**config.mk**
```make
export PLATFORM = ihp-sg13g2
export DESIGN_NAME = dsm_param_top
export DESIGN_NICKNAME = d
export VERILOG_FILES = /design/src/rtl/dsm_param_top.sv
export SDC_FILE = /design/constraint.sdc
export NUM_CORES = 1
export LEC_CHECK = 0
export BUFFER_PORTS_ARGS = -buffer_cell sg13g2_buf_2
export CAP_MARGIN = 20
export CELL_PAD_IN_SITES_DETAIL_PLACEMENT = 1
export CELL_PAD_IN_SITES_GLOBAL_PLACEMENT = 2
export CORE_MARGIN = 22
export CORE_UTILIZATION = 36
export DETAILED_ROUTE_END_ITERATION = 10
export MAX_ROUTING_LAYER = Metal4
export PLACE_DENSITY_LB_ADDON = 0.15
export SLEW_MARGIN = 20
export SYNTH_ARGS = -nofsm -noshare
export SYNTH_HDL_FRONTEND = slang
export SYNTH_SLANG_ARGS = --single-unit
```
**constraint.sdc**
```tcl
create_clock -name clock -period 2.56 [get_ports clock]
set_input_delay 0.512 -clock clock [delete_from_list [all_inputs] [get_ports clock]]
set_output_delay 0.512 -clock clock [all_outputs]
set_load 0.05 [all_outputs]
```
**src/rtl/dsm_param_top.sv**
```systemverilog
// dsm_param_top: parametrised delta-sigma modulator.
//   An ORDER-stage chain of saturating integrators feeds a 3-level quantizer
//   that drives the PWM power stage. A run of saturating ticks triggers a
//   recovery period that clears the loop state.
//
// Ports:
//   clock      - system clock
//   reset      - asynchronous active-low reset
//   en         - sample strobe; state advances only on edges with en=1
//   vin        - signed input sample (W bits)
//   pwm        - 00 = 0, 01 = +1, 11 = -1 (10 is never driven)
//   pwm_valid  - one-cycle pulse accompanying each pwm update
//   recovering - high while the loop is held in recovery
//   ovl_events - number of recovery entries, saturating at 255
//
// Build option: define DSM_DITHER_EN to add LFSR dither (-8..+7) to the
// quantizer input. Without it, no LFSR is built and the dither term is zero.
module dsm_param_top #(
  parameter int          W              = 16,
  parameter int          ORDER          = 2,
  parameter int          COEF_SHIFT     = 1,
  parameter logic [W-1:0] FS_HALF       = 16'h2000,
  parameter logic [W-1:0] THRESH        = 16'h1000,
  parameter int          OVL_LIMIT      = 4,
  parameter int          RECOVER_CYCLES = 8
) (
  input  logic                clock,
  input  logic                reset,
  input  logic                en,
  input  logic signed [W-1:0] vin,
  output logic [1:0]          pwm,
  output logic                pwm_valid,
  output logic                recovering,
  output logic [7:0]          ovl_events
);

  // Two guard bits leave room for three W-bit terms without overflow.
  localparam int WX = W + 2;
  localparam logic signed [WX-1:0] MAX_V = {3'b000, {(W-1){1'b1}}};
  localparam logic signed [WX-1:0] MIN_V = {3'b111, {(W-1){1'b0}}};
  localparam logic signed [WX-1:0] FS_X  = {2'b00, FS_HALF};
  localparam logic signed [WX-1:0] THR_X = {2'b00, THRESH};

  typedef enum logic {RUN, RECOVER} state_t;

  state_t                state_q, state_d;
  logic signed [W-1:0]   integ_q   [ORDER];
  logic signed [W-1:0]   integ_d   [ORDER];
  logic signed [W-1:0]   integ_run [ORDER];
  logic signed [WX-1:0]  acc       [ORDER];
  logic                  any_sat;
  logic signed [WX-1:0]  fb;
  logic signed [WX-1:0]  dither;
  logic signed [WX-1:0]  q_x;
  logic signed [W-1:0]   q;
  logic [1:0]            pwm_run, pwm_d;
  logic                  valid_d;
  logic [7:0]            ovl_cnt_q, ovl_cnt_d;
  logic [7:0]            rcnt_q, rcnt_d;
  logic [7:0]            events_d;

  function automatic logic signed [WX-1:0] sx(input logic signed [W-1:0] x);
    return {{2{x[W-1]}}, x};
  endfunction

  function automatic logic out_of_range(input logic signed [WX-1:0] x);
    return (x > MAX_V) || (x < MIN_V);
  endfunction

  function automatic logic signed [W-1:0] clamp(input logic signed [WX-1:0] x);
    if (x > MAX_V) return MAX_V[W-1:0];
    if (x < MIN_V) return MIN_V[W-1:0];
    return x[W-1:0];
  endfunction

  // Feedback always follows the currently registered pwm code.
  always_comb begin
    case (pwm)
      2'b01:   fb = FS_X;
      2'b11:   fb = -FS_X;
      default: fb = '0;
    endcase
  end

`ifdef DSM_DITHER_EN
  logic [15:0] lfsr_q;

  // Fibonacci LFSR, taps 16,14,13,11; steps on every en tick in any state.
  always_ff @(posedge clock or negedge reset) begin
    if (!reset)  lfsr_q <= 16'hACE1;
    else if (en) lfsr_q <= {lfsr_q[0] ^ lfsr_q[2] ^ lfsr_q[3] ^ lfsr_q[5], lfsr_q[15:1]};
  end

  assign dither = WX'(lfsr_q[3:0]) - WX'(8);
`else
  assign dither = '0;
`endif

  // Candidate integrator update; any clamp marks the tick as saturating.
  always_comb begin
    any_sat = 1'b0;
    acc[0]  = sx(integ_q[0]) + sx(vin) - fb;
    for (int k = 1; k < ORDER; k++)
      acc[k] = sx(integ_q[k]) + sx(integ_q[k-1] >>> COEF_SHIFT) - fb;
    for (int k = 0; k < ORDER; k++) begin
      integ_run[k] = clamp(acc[k]);
      if (out_of_range(acc[k])) any_sat = 1'b1;
    end
  end

  // Quantizer works on the pre-update last integrator plus vin and dither.
  always_comb begin
    q_x = sx(integ_q[ORDER-1]) + sx(vin) + dither;
    q   = clamp(q_x);
    if (sx(q) < -THR_X)      pwm_run = 2'b11;
    else if (sx(q) >= THR_X) pwm_run = 2'b01;
    else                     pwm_run = 2'b00;
  end

  // Next-state logic: everything holds unless en is high.
  always_comb begin
    state_d   = state_q;
    integ_d   = integ_q;
    pwm_d     = pwm;
    valid_d   = 1'b0;
    ovl_cnt_d = ovl_cnt_q;
    rcnt_d    = rcnt_q;
    events_d  = ovl_events;
    if (en) begin
      valid_d = 1'b1;
      case (state_q)
        RUN: begin
          integ_d = integ_run;
          pwm_d   = pwm_run;
          if (!any_sat) begin
            ovl_cnt_d = '0;
          end else if (ovl_cnt_q == 8'(OVL_LIMIT - 1)) begin
            // Overload confirmed: drop the loop state and sit out the recovery.
            state_d   = RECOVER;
            ovl_cnt_d = '0;
            rcnt_d    = 8'(RECOVER_CYCLES - 1);
            for (int k = 0; k < ORDER; k++) integ_d[k] = '0;
            if (ovl_events != 8'hFF) events_d = ovl_events + 8'd1;
          end else begin
            ovl_cnt_d = ovl_cnt_q + 8'd1;
          end
        end
        RECOVER: begin
          pwm_d = 2'b00;
          if (rcnt_q == 8'd0) state_d = RUN;
          else                rcnt_d  = rcnt_q - 8'd1;
        end
        default: state_d = RUN;
      endcase
    end
  end

  always_ff @(posedge clock or negedge reset) begin
    if (!reset) begin
      state_q    <= RUN;
      pwm        <= 2'b00;
      pwm_valid  <= 1'b0;
      ovl_cnt_q  <= '0;
      rcnt_q     <= '0;
      ovl_events <= '0;
      for (int k = 0; k < ORDER; k++) integ_q[k] <= '0;
    end else begin
      state_q    <= state_d;
      pwm        <= pwm_d;
      pwm_valid  <= valid_d;
      ovl_cnt_q  <= ovl_cnt_d;
      rcnt_q     <= rcnt_d;
      ovl_events <= events_d;
      integ_q    <= integ_d;
    end
  end

  assign recovering = (state_q == RECOVER);

endmodule

```
**ihp-sg13g2_excerpts/config.mk**
```make
# Some lines of ihp-sg13g2/config.mk
# The design's config.mk overrides what is set with ?=.
export DONT_USE_CELLS += \
sg13g2_lgcp_1 \
sg13g2_sighold \
sg13g2_slgcp_1 \
sg13g2_dfrbp_2
export CORE_MARGIN ?= 17.5
export PLACE_DENSITY ?= 0.65
export MIN_ROUTING_LAYER    ?= Metal2
export MAX_ROUTING_LAYER    ?= Metal5
```
**ihp-sg13g2_excerpts/tech.lef**
```lef
# Some lines of ihp-sg13g2/lef/sg13g2_tech.lef
LAYER Metal2
  TYPE ROUTING ;
  DIRECTION VERTICAL ;
  PITCH 0.48 ;
  WIDTH 0.20 ;
END Metal2
LAYER Metal3
  TYPE ROUTING ;
  DIRECTION HORIZONTAL ;
  PITCH 0.42 ;
  WIDTH 0.20 ;
END Metal3
LAYER Metal4
  TYPE ROUTING ;
  DIRECTION VERTICAL ;
  PITCH 0.48 ;
  WIDTH 0.20 ;
END Metal4
LAYER Metal5
  TYPE ROUTING ;
  DIRECTION HORIZONTAL ;
  PITCH 0.42 ;
  WIDTH 0.20 ;
END Metal5
# Some lines of ihp-sg13g2/lef/sg13g2_stdcell.lef
SITE CoreSite
  CLASS CORE ;
  SIZE 0.48 BY 3.78 ;
END CoreSite
```
**ihp-sg13g2_excerpts/setRC.tcl**
```tcl
# Some lines of ihp-sg13g2/setRC.tcl
# kohm/um and pF/um, for estimates until the routed wires are extracted.
set_layer_rc -layer Metal2 -resistance 2.53519E-03 -capacitance 1.69121E-04
set_layer_rc -layer Metal3 -resistance 1.54329E-03 -capacitance 1.82832E-04
set_layer_rc -layer Metal4 -resistance 6.31424E-04 -capacitance 1.66454E-04
set_layer_rc -layer Metal5 -resistance 6.84051E-04 -capacitance 8.57431E-05
set_wire_rc -signal -resistance 2.07259E-03 -capacitance 1.73072E-04
set_wire_rc -clock -resistance 2.48603E-03 -capacitance 1.44812E-04
```
**ihp-sg13g2_excerpts/cells.lib**
```liberty
/* Excerpt of the cell library that the flow read, with its values unchanged. Cells: for some kinds
   of gate, the type with the most instances after synthesis of run 1. It also covers part of the
   worst setup path after synthesis of run 1. Some of that path's arcs have their delay table, with
   only the index points near the path's slews and loads. Of an arc's conditions, only those that
   set its delay on the path are kept. Other cells, attributes and tables are omitted. */
/* ihp-sg13g2/lib/sg13g2_stdcell_typ_1p20V_25C.lib */
library (sg13g2_stdcell_typ_1p20V_25C) {
  delay_model : table_lookup;
  capacitive_load_unit (1,pf);
  leakage_power_unit : "1pW";
  time_unit : "1ns";
  voltage_unit : "1V";
  nom_temperature : 25;
  nom_voltage : 1.2;
  operating_conditions (sg13g2_stdcell_typ_1p20V_25C) {
    process : 1;
    temperature : 25;
    voltage : 1.2;
  }
  lu_table_template (TIMING_DELAY_7x7ds1) {
    variable_1 : input_net_transition;
    variable_2 : total_output_net_capacitance;
  }
  cell (sg13g2_a21o_1) {
    area : 12.7008;
    pin (X) {
      direction : "output";
      function : "((A1*A2)+B1)";
      timing () {
        related_pin : "A2";
        timing_sense : positive_unate;
        timing_type : combinational;
        when : "!B1";
        cell_fall (TIMING_DELAY_7x7ds1) {
          index_1 ("0.0186, 0.0966");
          index_2 ("0.001, 0.0234, 0.039");
          values ( \
            "0.100553, 0.165033, 0.201213", \
            "0.131804, 0.196942, 0.23306" \
          );
        }
      }
    }
    pin (A1) {
      direction : "input";
      capacitance : 0.00271758;
    }
    pin (A2) {
      direction : "input";
      capacitance : 0.00280734;
    }
    pin (B1) {
      direction : "input";
      capacitance : 0.00263163;
    }
  }
  cell (sg13g2_and4_1) {
    area : 14.5152;
    pin (X) {
      direction : "output";
      function : "(A*B*C*D)";
      timing () {
        related_pin : "D";
        timing_sense : positive_unate;
        timing_type : combinational;
        cell_rise (TIMING_DELAY_7x7ds1) {
          index_1 ("0.0186, 0.0966");
          index_2 ("0.001, 0.0234, 0.039");
          values ( \
            "0.139669, 0.222515, 0.268042", \
            "0.167619, 0.250848, 0.296248" \
          );
        }
      }
    }
    pin (A) {
      direction : "input";
      capacitance : 0.00236977;
    }
    pin (B) {
      direction : "input";
      capacitance : 0.00249579;
    }
    pin (C) {
      direction : "input";
      capacitance : 0.00249119;
    }
    pin (D) {
      direction : "input";
      capacitance : 0.00249915;
    }
  }
  cell (sg13g2_buf_1) {
    area : 7.2576;
    cell_leakage_power : 110.317;
    pin (X) {
      direction : "output";
      function : "A";
    }
    pin (A) {
      direction : "input";
      capacitance : 0.00226339;
    }
  }
  cell (sg13g2_buf_2) {
    area : 9.072;
    pin (X) {
      direction : "output";
      function : "A";
      timing () {
        related_pin : "A";
        timing_sense : positive_unate;
        timing_type : combinational;
        cell_rise (TIMING_DELAY_7x7ds1) {
          index_1 ("0.0186, 0.0966");
          index_2 ("0.001, 0.0468");
          values ( \
            "0.0560683, 0.126202", \
            "0.0935084, 0.164723" \
          );
        }
      }
    }
    pin (A) {
      direction : "input";
      capacitance : 0.00261926;
    }
  }
  cell (sg13g2_nand2_1) {
    area : 7.2576;
    cell_leakage_power : 81.2456;
    pin (Y) {
      direction : "output";
      function : "!(A*B)";
    }
    pin (A) {
      direction : "input";
      capacitance : 0.00288593;
    }
    pin (B) {
      direction : "input";
      capacitance : 0.00297812;
    }
  }
  cell (sg13g2_nand4_1) {
    area : 10.8864;
    pin (Y) {
      direction : "output";
      function : "!(A*B*C*D)";
      timing () {
        related_pin : "C";
        timing_sense : negative_unate;
        timing_type : combinational;
        cell_rise (TIMING_DELAY_7x7ds1) {
          index_1 ("0.0186, 0.0966");
          index_2 ("0.001, 0.0234");
          values ( \
            "0.0334166, 0.0978735", \
            "0.06469, 0.141592" \
          );
        }
      }
    }
    pin (A) {
      direction : "input";
      capacitance : 0.00287103;
    }
    pin (B) {
      direction : "input";
      capacitance : 0.00301034;
    }
    pin (C) {
      direction : "input";
      capacitance : 0.00302907;
    }
    pin (D) {
      direction : "input";
      capacitance : 0.00299934;
    }
  }
  cell (sg13g2_nor2_1) {
    area : 7.2576;
    cell_leakage_power : 82.9235;
    pin (Y) {
      direction : "output";
      function : "!(A+B)";
    }
    pin (A) {
      direction : "input";
      capacitance : 0.00304068;
    }
    pin (B) {
      direction : "input";
      capacitance : 0.00291906;
    }
  }
  cell (sg13g2_nor3_1) {
    area : 9.072;
    pin (Y) {
      direction : "output";
      function : "!(A+B+C)";
      timing () {
        related_pin : "C";
        timing_sense : negative_unate;
        timing_type : combinational;
        cell_fall (TIMING_DELAY_7x7ds1) {
          index_1 ("0.0186, 0.0966");
          index_2 ("0.001, 0.0234, 0.039");
          values ( \
            "0.0238641, 0.073307, 0.106512", \
            "0.0474234, 0.119443, 0.155677" \
          );
        }
      }
    }
    pin (A) {
      direction : "input";
      capacitance : 0.00301098;
    }
    pin (B) {
      direction : "input";
      capacitance : 0.00302226;
    }
    pin (C) {
      direction : "input";
      capacitance : 0.00289876;
    }
  }
  cell (sg13g2_o21ai_1) {
    area : 9.072;
    cell_leakage_power : 126.64;
    pin (Y) {
      direction : "output";
      function : "!((A1+A2)*B1)";
      timing () {
        related_pin : "A1";
        timing_sense : negative_unate;
        timing_type : combinational;
        cell_fall (TIMING_DELAY_7x7ds1) {
          index_1 ("0.0186, 0.0966");
          index_2 ("0.001, 0.0234, 0.039");
          values ( \
            "0.0463427, 0.141384, 0.206096", \
            "0.0732122, 0.176555, 0.241735" \
          );
        }
      }
    }
    pin (A1) {
      direction : "input";
      capacitance : 0.00337155;
    }
    pin (A2) {
      direction : "input";
      capacitance : 0.0033406;
    }
    pin (B1) {
      direction : "input";
      capacitance : 0.00320963;
    }
  }
  cell (sg13g2_or4_1) {
    area : 14.5152;
    pin (X) {
      direction : "output";
      function : "(A+B+C+D)";
      timing () {
        related_pin : "B";
        timing_sense : positive_unate;
        timing_type : combinational;
        cell_fall (TIMING_DELAY_7x7ds1) {
          index_1 ("0.0186, 0.0966");
          index_2 ("0.001, 0.0234");
          values ( \
            "0.181325, 0.268258", \
            "0.207851, 0.294941" \
          );
        }
      }
    }
    pin (A) {
      direction : "input";
      capacitance : 0.00258785;
    }
    pin (B) {
      direction : "input";
      capacitance : 0.00249715;
    }
    pin (C) {
      direction : "input";
      capacitance : 0.00246439;
    }
    pin (D) {
      direction : "input";
      capacitance : 0.00238229;
    }
  }
}
```
# After elaboration in Yosys (flattened, before gate mapping)
# Index checks and enable logic that the tools add are counted.
[totals]
reg_bits = 60
latch_bits = 0
ramBits = 0
rom_bits = 0
input_bits = 19
word_cells = 78
n_memories = 0
[op_classes]
n_addsub = 8
n_mul = 0
div = 0
order_cmp = 8
eq_ne = 7
n_shift = 0
muxes = 40
bitwise_logic = 1
n_reduce_logical = 6
[op_table]
columns = ["op", "count"]
rows = [
  ["$mux 16", 12],
  ["$mux 32", 2],
  ["$mux 8", 5],
  ["$gt 18x16->1 const B", 2],
  ["$lt 18x16->1 const B", 2],
  ["$pmux 18 s2", 1],
  ["$sub 17x18->18", 2],
  ["$add 16x16->17", 2],
  ["$add 16x15->17", 1],
  ["$gt 17x16->1 const B", 1],
  ["$lt 17x16->1 const B", 1],
  ["$add 8x1->8 const B", 2],
  ["$ge 16x14->1 const B", 1],
  ["$lt 16x13->1 const B", 1],
  ["$mux 1", 16],
  ["$pmux 8 s2", 1],
  ["$eq 8x2->1 const B", 1],
  ["$logic_not 8->1", 1],
  ["$ne 8x8->1 const B", 1],
  ["$sub 8x1->8 const B", 1],
  ["$ne 2x2->1 const B", 3],
  ["$reduce_and 5->1", 1],
  ["$pmux 2 s2", 1],
  ["$reduce_and 4->1", 1],
  ["other kinds (7)", 8],
]

# Longest topological paths before layout
# Gate-level depths: netlist of run 1.
[depth]
ltp_word = 10
mapped_depth = 18
mapped_depth_nobuf = 11

# Worst setup path after synthesis of run 1
# No wires, ideal clock.
[synth_timing]
path_kind = "input-to-reg"
start = "input port vin[5]"
end = "register ovl_cnt_q[4]"
setup_ns = 0.119
t_arrival_ns = 2.432
slack_ns = 0.009
stages = 18
n_path_buf = 7
cell_sequence = "buf_4 > or2_1 > buf_2 > nor3_1 > or4_1 > a221oi_1 > a221oi_1 > buf_2 > or3_1 > buf_1 > nand4_1 > and4_1 > buf_2 > and4_1 > buf_8 > buf_8 > o21ai_1 > a21o_1"
[synth_between]
elab_chain_len = 7
elab_cells_between_ends = 8
[synth_lines]
columns = ["item", "line", "source"]
rows = [
  ["start: declaration", "30", "input logic signed [W-1:0] vin,"],
  ["$add 16x16->17 *", "102", "acc[0] = sx(integ_q[0]) + sx(vin) - fb;"],
  ["$sub 17x18->18 *", "102", ""],
  ["$gt 18x16->1 / $lt 18x16->1 (equally long branches)", "67", "return (x > MAX_V) || (x < MIN_V);"],
  ["$logic_or 1x1->1 *", "67", ""],
  ["$mux 1 * (2 in series)", "107", "if (out_of_range(acc[k])) any_sat = 1'b1;"],
  ["$mux 8 *", "135", "if (!any_sat) begin"],
  ["end signal: assignment", "171", "ovl_cnt_q <= ovl_cnt_d;"],
  ["end: declaration", "58", "logic [7:0] ovl_cnt_q, ovl_cnt_d;"],
]
# Every way passes the cells marked *; elsewhere a longest branch is shown, timed or not.
# A chain may end at the register's enable or synchronous reset.

# Worst setup path after layout of run 1
[layout_timing]
start = "input port vin[6]"
end = "register integ_q[31] (netlist name)"
[layout_between]
elab_chain_len = 9
elab_cells_between_ends = 15
[layout_lines]
columns = ["item", "line", "source"]
rows = [
  ["$add 16x16->17 *", "102", ""],
  ["$sub 17x18->18 *", "102", ""],
  ["$lt 18x16->1", "67, 72", ""],
  ["$mux 1 (2 in series)", "72", "if (x < MIN_V) return MIN_V[W-1:0];"],
  ["$mux 16", "73", "return x[W-1:0];"],
  ["$mux 16", "72", ""],
  ["$mux 32", "137", "end else if (ovl_cnt_q == 8'(OVL_LIMIT - 1)) begin"],
  ["$mux 32 *", "135", ""],
  ["end signal: assignment", "174", "integ_q <= integ_d;"],
  ["end: declaration", "47", "logic signed [W-1:0] integ_q [ORDER];"],
]
# Every way passes the cells marked *; elsewhere a longest branch is shown, timed or not. The select of a mux whose other input is x is not followed.

# Use of the excerpt's cells after synthesis of run 1
[synth_cells_by_type]
columns = ["lib_cell", "count", "total_area_um2"]
rows = [
  ["o21ai_1", 114, 1034.2],
  ["nand2_1", 95, 689.5],
  ["nor2_1", 80, 580.6],
  ["buf_1", 62, 450.0],
  ["nor3_1", 32, 290.3],
  ["nand4_1", 24, 261.3],
  ["buf_2", 21, 190.5],
  ["a21o_1", 16, 203.2],
  ["or4_1", 9, 130.6],
  ["and4_1", 3, 43.5],
  ["other types (24)", 452, 7280.4],
  ["total", 908, 11154.1],
]

# Worst setup path after synthesis of run 1, arc by arc
# No wires, ideal clock.
[synth_path_start]
path_kind = "input-to-reg"
input_arrival_ns = 0.5120
[synth_arcs]
columns = ["lib_cell", "arc", "edges", "input_transition_ns", "fanout", "load_pF", "arc_delay_ns"]
rows = [
  ["buf_4", "A -> X", "rise -> rise", 0.0000, 6, 0.0203, 0.0766],
  ["or2_1", "A -> X", "rise -> rise", 0.0368, 1, 0.0027, 0.0699],
  ["buf_2", "A -> X", "rise -> rise", 0.0229, 5, 0.0178, 0.0839],
  ["nor3_1", "C -> Y", "rise -> fall", 0.0478, 1, 0.0025, 0.0365],
  ["or4_1", "B -> X", "fall -> fall", 0.0354, 1, 0.0030, 0.1946],
  ["a221oi_1", "B2 -> Y", "fall -> rise", 0.0420, 2, 0.0060, 0.1607],
  ["a221oi_1", "A2 -> Y", "rise -> fall", 0.1448, 1, 0.0026, 0.1109],
  ["buf_2", "A -> X", "fall -> fall", 0.0779, 6, 0.0198, 0.1142],
  ["or3_1", "A -> X", "fall -> fall", 0.0444, 1, 0.0022, 0.1460],
  ["buf_1", "A -> X", "fall -> fall", 0.0323, 4, 0.0142, 0.0912],
  ["nand4_1", "C -> Y", "fall -> rise", 0.0533, 2, 0.0057, 0.0619],
  ["and4_1", "D -> X", "rise -> rise", 0.0537, 1, 0.0027, 0.1584],
  ["buf_2", "A -> X", "rise -> rise", 0.0378, 6, 0.0183, 0.0918],
  ["and4_1", "D -> X", "rise -> rise", 0.0491, 1, 0.0087, 0.1792],
  ["buf_8", "A -> X", "rise -> rise", 0.0612, 9, 0.0464, 0.0944],
  ["buf_8", "A -> X", "rise -> rise", 0.0380, 10, 0.0319, 0.0774],
  ["o21ai_1", "A1 -> Y", "rise -> fall", 0.0301, 1, 0.0028, 0.0579],
  ["a21o_1", "A2 -> X", "fall -> fall", 0.0495, 1, 0.0014, 0.1142],
]
[synth_capture]
t_arrival_ns = 2.4318
t_required_ns = 2.4410
slack_ns = 0.0092

==> summary by stage, run 1 <==
Timing
The shortest period the worst path allows is roughly 2.4 ns. The tightest hold path in the finished design has a slack of around 0.30 ns. At the pin with the least slew margin, the transition time is 0.348 ns. The setup-violating endpoint count in the final report is 0. Across the routed clock network, the largest skew measured is 0.0113 ns.

The number of max-fanout violations in the final report is 1. The final clock period utilization by the worst path is between 90% and 100%. In this run the tightest slew margin relative to its limit is 86.1%. Derived from the worst setup path, the maximum achievable clock frequency is 413 MHz. The final max-slew violation count is 0. The total count of hold-check failures in the final report came to 0.

Route
The overall routed net length is roughly 29000 µm. Summed over all nets, wire length on Metal3 after detailed routing comes to 12600 µm. The via density per instance is between 6 and 7. The final routed DRC violation total is 0. The number of iterations in the first detailed-routing pass is 5. Summed over all nets, wire length on Metal4 after detailed routing comes to between 600 and 700 µm.

In this run the remaining antenna-violating nets after routing total 0. The count of routing violations after the opening detailed-route iteration is 377. The total routed wire length on the Metal2 layer is between 15000 and 20000 µm.

The via total after detailed routing is approximately 6800. After detailed routing, the average wire length per cell comes to roughly 28 µm.

Critical path
Broken down by cell family, the worst path's largest delay share belongs to simple AND/OR/NAND/NOR gates. The number of gates on the worst path with buffers counted is 15. The worst register-to-register path begins at integ_q[20].

In this run the worst path has a maximum fanout of 5. The data arrival time of the critical path is 2.60 ns. The count of cells along the worst register-to-register path is 14. The endpoint of the worst-slack reg-to-reg timing path is ovl_cnt_q[4].

The critical path class is in -> reg. The nature of the critical path startpoint is an input port. Data on the critical path is required at its endpoint by 2.73 ns.

Across all register-to-register paths, the minimum setup slack is around 0.16 ns. Walking the worst path, the cells encountered are buf_2 -> buf_1 -> nor3_1 -> or4_1 -> a221oi_1 -> a221oi_1 -> buf_2 -> or4_1 -> nand4_1 -> and4_1 -> buf_2 -> nand4_1 -> buf_2 -> a221oi_1 -> a21o_1. On the worst path, the slowest cell contributes a delay of 0.25 ns. In this design, the critical path's most frequently occurring cell is buf_2. The sort of element at the end of the critical path is a flip-flop. The number of buffer and inverter stages on the critical path is 5. The critical path's slowest cell is or4_1.

Synth
The number of flip-flops and latches in the synthesized netlist is 60. For this run, the number of Yosys warnings is 1. After technology mapping, the gate count stands at roughly 910.

Among all flip-flop cells after synthesis, the most frequent one is dfrbpq_1. The number of different library cells in the post-synthesis netlist is 34. The number of nets produced by synthesis is between 900 and 1000. Sequential elements use 26.4% of the synthesized area. The summed instance area of the synthesized netlist is 0.0112 mm². Averaged over all synthesized cells, the footprint is roughly 12 µm².

Clocking
The insertion delay of the later-clocked pin in the worst-skew pair is approximately 0.30 ns. The number of clock sinks is 60. The cell at the root of the clock tree is buf_8. TritonCTS built the clock tree.

Clock-pin slew was measured on the worst setup and hold paths at 0.03 ns. The deepest clock path buffer count is 2. The total number of H-tree levels is 4. After clock tree synthesis, the flow added hold-fix buffers numbering 0. The number of buffers created by CTS is 17.

Finish
Cells fill 42.0% of the core in the end. The filler-free cell count of the finished design is between 1000 and 1500. Counting the fill cells in the layout gives 2320.

The layout overhead on the synthesized area is 14.9%. The number of antenna cells inserted is 0. The final layout contains 1056 nets.

Cells with a size suffix above 1 make up slightly below 10% of the layout.

Place
The routability-driven placement congestion ratio is 0.617. The total of buffers placed on input and output ports is 30. The cell total after placement is 1007. The detailed-placement wirelength estimate is approximately 24000 µm.

Die
31 I/O pins were placed. Once the floorplan was initialized, standard cells occupied a little over a third of the core. The total area inside the core boundary comes to between 0.03 and 0.04 mm².

From left edge to right edge, the die measures between 200 and 250 µm. In this run the vertical extent of the chip is between 200 and 250 µm. The number of placement rows is 46.

The count of inserted tapcells is 0. The full die area is about 0.048 mm².

Global route
The via count of the first global-routing pass is 7153. Global routing consumed, over all layers together, 11.2% of the routing resources. The first global-routing pass estimated between 40000 and 50000 µm of wire. Entering global routing, the biggest net connects 17 pins. The initial antenna violation count is 0. After global routing the overflow that remains totals 0.

Worst hold path
The path with the worst hold slack has its endpoint at ovl_events[2]. Along the worst hold path, the cell count comes to 1. The startpoint identified for the worst hold timing path is ovl_events[2].

The min-delay analysis places its worst path in the category reg -> reg.

Status
The final reports fail on fanout limit. The run finished, with violations left.

Job
The count of maximum capacitance violations is 0.
## registers in the layout, summed over array words and instances (netlist names)
signal      cells
pwm_valid       1
rcnt_q          8
recovering      1
ovl_cnt_q       8
pwm             2
ovl_events      8
integ_q        32
## what timing repair did
action / CTS / global route
pin swaps: 1 / 18
endpoints found under the hold margin: 0 / 0
setup buffers: 0 / 11
gates resized for setup: 1 / 18
setup endpoints to repair: 2 / 57
## synth_stat cells (22+ instances only)
library cell	count	share of area, %
a21oi_1	58	4.7
a221oi_1	23	3.0
a22oi_1	22	2.1
buf_1	62	4.0
dfrbpq_1	60	26
inv_1	41	2.0
nand2_1	95	6.2
nand3_1	31	2.5
nand4_1	24	2.3
nor2_1	80	5.2
nor3_1	32	2.6
nor4_1	23	2.2
o21ai_1	114	9.3
xnor2_1	49	6.4
## final cells by class
class | count | area [µm²] | share of cell area (%)
clock buffer | 17 | 749 | 5.84
clock inverter | 4 | 21.8 | 0.170
inverter | 41 | 223 | 1.74
multi-input combinational | 711 | 7160 | 55.9
sequential | 60 | 2960 | 23.1
timing repair buffer | 206 | 1710 | 13.3
## layer usage
| layer | vias up | track usage [%] | part of all wire [%] |
|---|---|---|---|
| Metal3 | 114 | 12.5 | 43 |
| Metal2 | 3233 | 20.5 | 54 |
| Metal5 | - | - | 0 |
| Metal4 | 0 | 0.312 | 2.3 |
| Metal1 | 3470 | - | - |
## per-stage QoR
step,area [µm²],setup slack [ns],TNS (ns)
2_1_floorplan,11200,0.00921,0
3_3_place_gp,11900,-0.213,-9.12
3_5_place_dp,11900,-0.279,-11.85
4_1_cts,12700,0.00518,0
5_1_grt,12800,-0.00623,-0.0260
6_report,12800,0.139,0
## how the worst max path moves through the flow
stage | end | from
6_report | integ_q[31] | vin[6]
5_1_grt | integ_q[22] | vin[1]
4_1_cts | ovl_cnt_q[4] | integ_q[24]
3_5_place_dp | ovl_events[2] | vin[8]
3_3_place_gp | ovl_cnt_q[4] | vin[8]
2_1_floorplan | ovl_cnt_q[4] | vin[5]
## kinds of logic (layout without fill, tap and decap cells)
| logic type | Yosys count | count (layout) | share of synthesized area, % |
|---|---|---|---|
| mux | 9 | 9 | 1.46 |
| flops | 60 | 60 | 26.4 |
| xor+xnor | 68 | 68 | 8.85 |
| compound gates | 235 | 235 | 21.2 |
| simple gates | 399 | 399 | 32.2 |
| buf+inv | 137 | 268 | 9.92 |
## cells in the final DEF, fill, tap and decap left out, types with 3 or more instances in the layout
cell type | Yosys | final
inv_1 | 41 | 45
nor4_2 | 2 | 5
a221oi_1 | 23 | 23
a21oi_1 | 58 | 57
nand3b_1 | 7 | 7
mux2_1 | 9 | 9
nor4_1 | 23 | 20
and3_1 | 11 | 11
nand2b_1 | 19 | 19
nor3_2 | 2 | 4
buf_2 | 21 | 49
xor2_1 | 19 | 19
buf_1 | 62 | 146
nor3_1 | 32 | 30
nand3_1 | 31 | 31
nand2_1 | 95 | 95
dfrbpq_1 | 60 | 51
or2_1 | 16 | 16
o21ai_1 | 114 | 114
dfrbpq_2 | 0 | 9
nor2_1 | 80 | 80
buf_4 | 7 | 6
buf_16 | 0 | 16
nor2b_1 | 13 | 13
or4_1 | 9 | 9
a22oi_1 | 22 | 22
a21o_1 | 16 | 16
or3_1 | 8 | 8
a21oi_2 | 2 | 3
xnor2_1 | 49 | 49
buf_8 | 6 | 6
and2_1 | 21 | 21
nand4_1 | 24 | 24
Power of run 1 is left out: the tool's default activity adds up to more than one toggle a clock period on the data nets, which glitch-free logic cannot reach.
==> run 2: changes to the inputs <==
--- a/config.mk
+++ b/config.mk
@@ -9,7 +9,7 @@
 export CAP_MARGIN = 20
 export CELL_PAD_IN_SITES_DETAIL_PLACEMENT = 1
 export CELL_PAD_IN_SITES_GLOBAL_PLACEMENT = 2
-export CORE_MARGIN = 22
+export CORE_MARGIN = 18
 export CORE_UTILIZATION = 36
 export DETAILED_ROUTE_END_ITERATION = 10
 export MAX_ROUTING_LAYER = Metal4
==> summary by stage, run 2 (same netlist as run 1, synthesis figures left out) <==
Status
The run finished, with violations left. The final reports fail on fanout limit.

Place
Once detailed placement completed, the half-perimeter wirelength came to between 20000 and 25000 µm. The routability-driven placement congestion ratio is between 0.5 and 0.6. The total of buffers placed on input and output ports is 30.

Global route
Global routing consumed, over all layers together, 12.1% of the routing resources. Entering global routing, the biggest net connects 17 pins. The initial antenna violation count is 0.

The first global-routing pass estimated between 40000 and 50000 µm of wire. For this run the aggregate overflow at the end of global routing stands at 0. The via count of the first global-routing pass is roughly 7000.

Finish
From synthesis to final layout, the design area changed by 15.9%. The number of nets in the layout is approximately 1100. The area of combinational cells with multiple inputs is about 0.0072 mm². In the layout the commonest cells are 133 x buf_1, 114 x o21ai_1, 94 x nand2_1.

In the final layout, flip-flops and latches occupy approximately 0.0030 mm². Counting the fill cells in the layout gives 2313. The number of antenna cells inserted is 0. The flip-flop count of the largest register, all copies and words added is 32. Leaving out fill and tap cells, the most frequent cell in the layout is buf_1. The fraction of final layout cells with drive strength greater than 1 is about 11%. integ_q holds more flip-flops than any other register.

Critical path
For this run, the slowest stage of the critical path takes 0.24 ns. In this run the critical register-to-register path is launched from integ_q[27]. The endpoint of the worst-slack reg-to-reg timing path is integ_q[16]. Along the worst path, the maximum fanout reaches 8. The critical path class is reg -> reg. The critical path goes through buf_4 -> o21ai_1 -> a221oi_1 -> o21ai_1 -> a21oi_2 -> o21ai_1 -> nand2_2 -> a221oi_1 -> buf_1 -> nand4_1 -> buf_4 -> buf_2 -> a221oi_1 -> or3_1.

The reg-to-reg setup timing slack is just under 0.1 ns. The nature of the critical path startpoint is a flip-flop. STA puts the critical path data arrival time at 2.64 ns. The critical path's slowest cell is a221oi_1. The worst register-to-register path has a depth of 14. STA puts the critical path data required time at ~2.7 ns. The sort of element at the end of the critical path is a flip-flop.

Clocking
The number of clock sinks is 60. After clock tree synthesis, the clock-pin slew on the worst setup and hold paths is 0.03 ns. CTS placed an instance of buf_8 at the clock tree root. The clock reaches the later pin of the worst-skew pair after approximately 0.30 ns.

The clock tree synthesis step divided the H-tree into 4 levels. The deepest clock path buffer count is 2. TritonCTS built the clock tree. The number of buffers created by CTS is 17. The hold buffer count at CTS is 0.

Die
The floorplan step defined a die boundary enclosing 0.0450 mm². The effective utilization at floorplan is 36.5%. The die is around 210 µm tall. The floorplan has 46 rows. The area of the core region is slightly above 0.03 mm². In this run the count of I/O pins placed on the die edge is 31. From left edge to right edge, the die measures ~210 µm.

The count of inserted tapcells is 0.

Worst hold path
The path type of the worst min-delay path is reg -> reg. Counting instances, the worst hold path has a depth of 1. The worst hold path terminates at ovl_events[4]. The worst hold path begins at ovl_events[4].

Route
The wire length per cell is ~28 µm. The number of iterations in the first detailed-routing pass is 5. For this run, design rule violations remaining after detail routing come to 0. The number of nets with antenna violations after detailed routing is 0. Using the TritonRoute via totals, the vias-per-cell ratio works out to between 6 and 7. The via total after detailed routing is around 6800.

The count of routing violations after the opening detailed-route iteration is approximately 370. The overall routed net length is slightly below 30000 µm.

Timing
The maximum frequency from static timing analysis is ~400 MHz. The total count of hold-check failures in the final report is 0. Setup violations remaining at the end of the flow were counted as 0. Measured against its own limit, the worst slew margin works out to 83.7%.

The final max-slew violation count was 0. The largest clock skew in the final design is around 0.0035 ns. The shortest period the worst path allows is approximately 2.5 ns. Dividing the final minimum period by the clock period gives a little over nine tenths.

The transition time at the pin with the least slew margin is between 0.4 and 0.5 ns. The number of max-fanout violations in the final report came to 1. In the final timing run, aggregate negative setup slack is 0 ns.

Job
The count of maximum capacitance violations is 0.
## run 2: final cells by class
class / count / area share, %
multi-input cells: 711 / 55.7
flip-flops and latches: 60 / 22.8
repair buffers: 207 / 13.8
clock buffers: 17 / 5.80
inverters: 41 / 1.73
clock inverters: 4 / 0.168
## run 2: per-stage QoR
step	area (µm²)	setup slack [ns]	std cells	util (%)	hold WS [ns]
6_report	12900	0.0972	1040	42.3	0.303
5_1_grt	12900	-0.0472	1040	42.3	0.311
4_1_cts	12800	0.00935	1034	41.8	0.305
3_5_place_dp	12000	-0.228	1013	39.2	0.298
3_3_place_gp	12000	-0.114	1013	39.2	0.278
2_1_floorplan	11200	0.00921	908	-	0.277
## run 2: metal layers
layer	GRT usage, %	up-vias	routed length, µm
Metal1	-	3466	-
Metal2	22.7	3229	16200
Metal3	13.3	148	12500
Metal4	0	0	691
Metal5	-	-	0
## run 2: critical path, delay by kind of cell, from the launching register on
family	cells	cell delay, ns
buffers and inverters	4	0.47
DFF	1	0.21
AOI/OAI and AO/OA	7	1.32
and+or+nand+nor	3	0.36
## run 2: worst max path at each step
stage,from,end,slack [ns],depth (start not counted)
after CTS,integ_q[22],integ_q[16],0.009,13
final,integ_q[27],integ_q[16],0.1,14
after detailed placement,vin[9],integ_q[16],-0.23,15
after global placement,vin[9],integ_q[31],-0.11,15
after global routing,integ_q[27],integ_q[16],-0.05,14
after floorplan,vin[5],ovl_cnt_q[4],0.009,18
## run 2: timing repair
item | CTS | global route
pin swaps | 1 | 15
resized for setup | 1 | 20
setup endpoints to repair | 2 | 57
setup buffers | 0 | 6
Power of run 2 is left out for the same reason.
==> run 3: changes to the inputs <==
--- a/config.mk
+++ b/config.mk
@@ -14,6 +14,7 @@
 export DETAILED_ROUTE_END_ITERATION = 10
 export MAX_ROUTING_LAYER = Metal4
 export PLACE_DENSITY_LB_ADDON = 0.15
+export RECOVER_POWER = 100
 export SLEW_MARGIN = 20
 export SYNTH_ARGS = -nofsm -noshare
 export SYNTH_HDL_FRONTEND = slang
==> summary by stage, run 3 (same netlist as run 1, synthesis figures left out) <==
Timing
The worst path meets setup with approximately 0.1 ns of slack. Headroom to the max-slew limit came out at approximately 84%. Static timing analysis puts the maximum clock frequency at between 400 and 500 MHz. The final max-slew violation count is 0.

The setup-violating endpoint count in the final report is 0. The final clock period utilization by the worst path is 96.1%. The worst path in the final design needs a cycle of roughly 2.5 ns, including I/O delays and setup.

For the final database, setup skew stands at ~0.0055 ns. The number of max-fanout violations in the final report came to 1. For the pin with the worst max-slew slack, the measured transition is 0.409 ns. The total count of hold-check failures in the final report was 0.

Critical path
The sort of element at the end of the critical path is a flip-flop. The endpoint identified for the worst register-to-register timing path is integ_q[16]. The start point of the critical path is vin[9]. The worst setup path endpoint is integ_q[16]. The nature of the critical path startpoint is an input port. The required time reported for the critical path endpoint is approximately 2.7 ns. The number of gates on the worst path with buffers counted is 16. Walking the worst path, the cells encountered are buf_2 -> or3_1 -> and3_1 -> nor3_1 -> nor4_1 -> a221oi_1 -> buf_2 -> or4_1 -> nand2_2 -> a221oi_1 -> buf_1 -> nand4_1 -> buf_4 -> buf_2 -> a221oi_1 -> or3_1. The reg-to-reg setup timing slack is 0.12 ns. In this design, the stage delay of the slowest critical-path cell is around 0.24 ns. Among all stages on the critical path, the largest delay is contributed by a221oi_1. The startpoint identified for the worst register-to-register timing path is integ_q[27].

The data arrival time of the critical path is ~2.6 ns. The worst register-to-register path has a depth of 14. Along the worst path, the maximum fanout reaches 5. The number of buffer and inverter stages on the critical path is 5. Grouping stages by cell kind, the critical path spends the most delay in simple AND/OR/NAND/NOR gates. The worst setup path is of the in -> reg kind.

Finish
The net count of the finished layout is ~1100. Of the cells placed in the final design, the portion with a size suffix greater than 1 is between 9 and 10%. The register with the most flip-flops in the layout has 32 of them. The number of antenna cells inserted is 0. Leaving out fill and tap cells, the most frequent cells in the layout are 155 x buf_1, 114 x o21ai_1, 94 x nand2_1. Summing all multi-input logic gate instances after layout gives just over 0.007 mm².

The count of fill cells added during filler insertion is ~2300. Across the whole layout, storage elements account for between 0.002 and 0.003 mm². The register with the most flip-flops is integ_q.

The layout overhead on the synthesized area is 15.4%. The library cell used most frequently in the layout, excluding fill and tap cells, is buf_1.

Global route
The first global-routing pass estimated roughly 47000 µm of wire. The via count of the first global-routing pass came to approximately 7100. The initial antenna violation count was 0. Entering global routing, the biggest net connects 17 pins. Global routing used approximately an eighth of the available tracks across all layers. The overflow left after global routing is 0.

Place
The wire-length estimate of the detail-placed layout is 23700 µm. Input and output buffers added on the ports amount to 30. The congestion estimate from routability-driven global placement came to 0.584. The pre-CTS setup slack is -0.228 ns.

Clocking
TritonCTS built the clock tree. The number of clock sinks is 60. The H-tree generated during clock tree synthesis spans 4 levels. The deepest clock path buffer count is 2. The CTS clock-pin slew for the worst setup and hold paths is around 0.030 ns.

The insertion delay of the later-clocked pin in the worst-skew pair is 0.30 ns. Counting the buffers created by CTS gives 17. Hold repair after CTS inserted 0 buffers. The cell at the root of the clock tree is buf_8.

Route
The overall routed net length is about 29000 µm. The via density per instance is around 6.6. The via total after detailed routing is 6864. For this run, the detailed router's first-pass iteration total came to 4. In the routed design, unresolved DRC markers number 0. The wire length per cell is between 20 and 30 µm. The detailed router finished its first iteration with 392 violations.

The number of nets with antenna violations after detailed routing is 0.

Die
From left edge to right edge, the die measures approximately 210 µm. The area of the core region is 0.0305 mm². The count of inserted tapcells is 0. The I/O pin total is 31. The vertical die dimension is between 200 and 250 µm.

The floorplan has 46 rows. The effective utilization at floorplan is a little over a third. The full die area is ~0.045 mm².

Job
The tool flagged a number of max-cap violations equal to 0.

Worst hold path
In this run the worst hold path is classified as reg -> reg.

Status
The flow ran to the end, but the final reports show violations. The final reports fail on fanout limit.
-- run 3: changes by cell type in the layout (fill, tap and decap cells not counted) --
cell   delta
buf_1    +22
buf_2    -20
buf_4     -2
-- run 3: repair_timing --
action,4_1_cts,5_1_grt
pin swaps,1,15
setup endpoints to repair,2,57
setup buffers,0,6
cloned,0,0
gates resized for setup,1,20
hold endpoints to repair,0,0
-- run 3: metrics by stage --
step	instance area [µm²]	setup TNS, ns	instances	hold WS [ns]	util, %
2_1_floorplan	11200	0	908	0.277	-
3_5_place_dp	12000	-5.47	1013	0.298	39.2
3_3_place_gp	12000	-1.64	1013	0.278	39.2
4_1_cts	12800	0	1034	0.305	41.8
6_report	12900	0	1040	0.301	42.1
5_1_grt	12900	-0.209	1040	0.324	42.1
-- run 3: area by class of cell --
| cell class | instances | share of cell area [%] |
|---|---|---|
| inverters | 41 | 1.73 |
| multi-input cells | 711 | 55.9 |
| clock buffers | 17 | 5.82 |
| flip-flops and latches | 60 | 22.9 |
| repair buffers | 207 | 13.5 |
| clock inverters | 4 | 0.169 |
-- run 3: worst min path at each step --
stage                       start       endpoint  slack, ns  cells past startpoint
floorplan               rcnt_q[7]      rcnt_q[7]       0.28                      2
detailed placement  ovl_events[2]  ovl_events[2]       0.30                      1
CTS                 ovl_events[2]  ovl_events[2]       0.31                      1
global route        ovl_events[2]  ovl_events[2]       0.32                      1
global placement    ovl_events[2]  ovl_events[2]       0.28                      1
finish              ovl_events[2]  ovl_events[2]       0.30                      1
-- run 3: routing by layer --
metal | share of wire, % | up-vias | wire length, µm | global-route usage, %
Metal5 | 0 | - | 0 | -
Metal4 | 2.6 | 0 | 777 | 0
Metal3 | 43 | 168 | 12500 | 13.3
Metal2 | 55 | 3229 | 16100 | 22.7
Metal1 | - | 3467 | - | -
Power of run 3 is left out for the same reason.
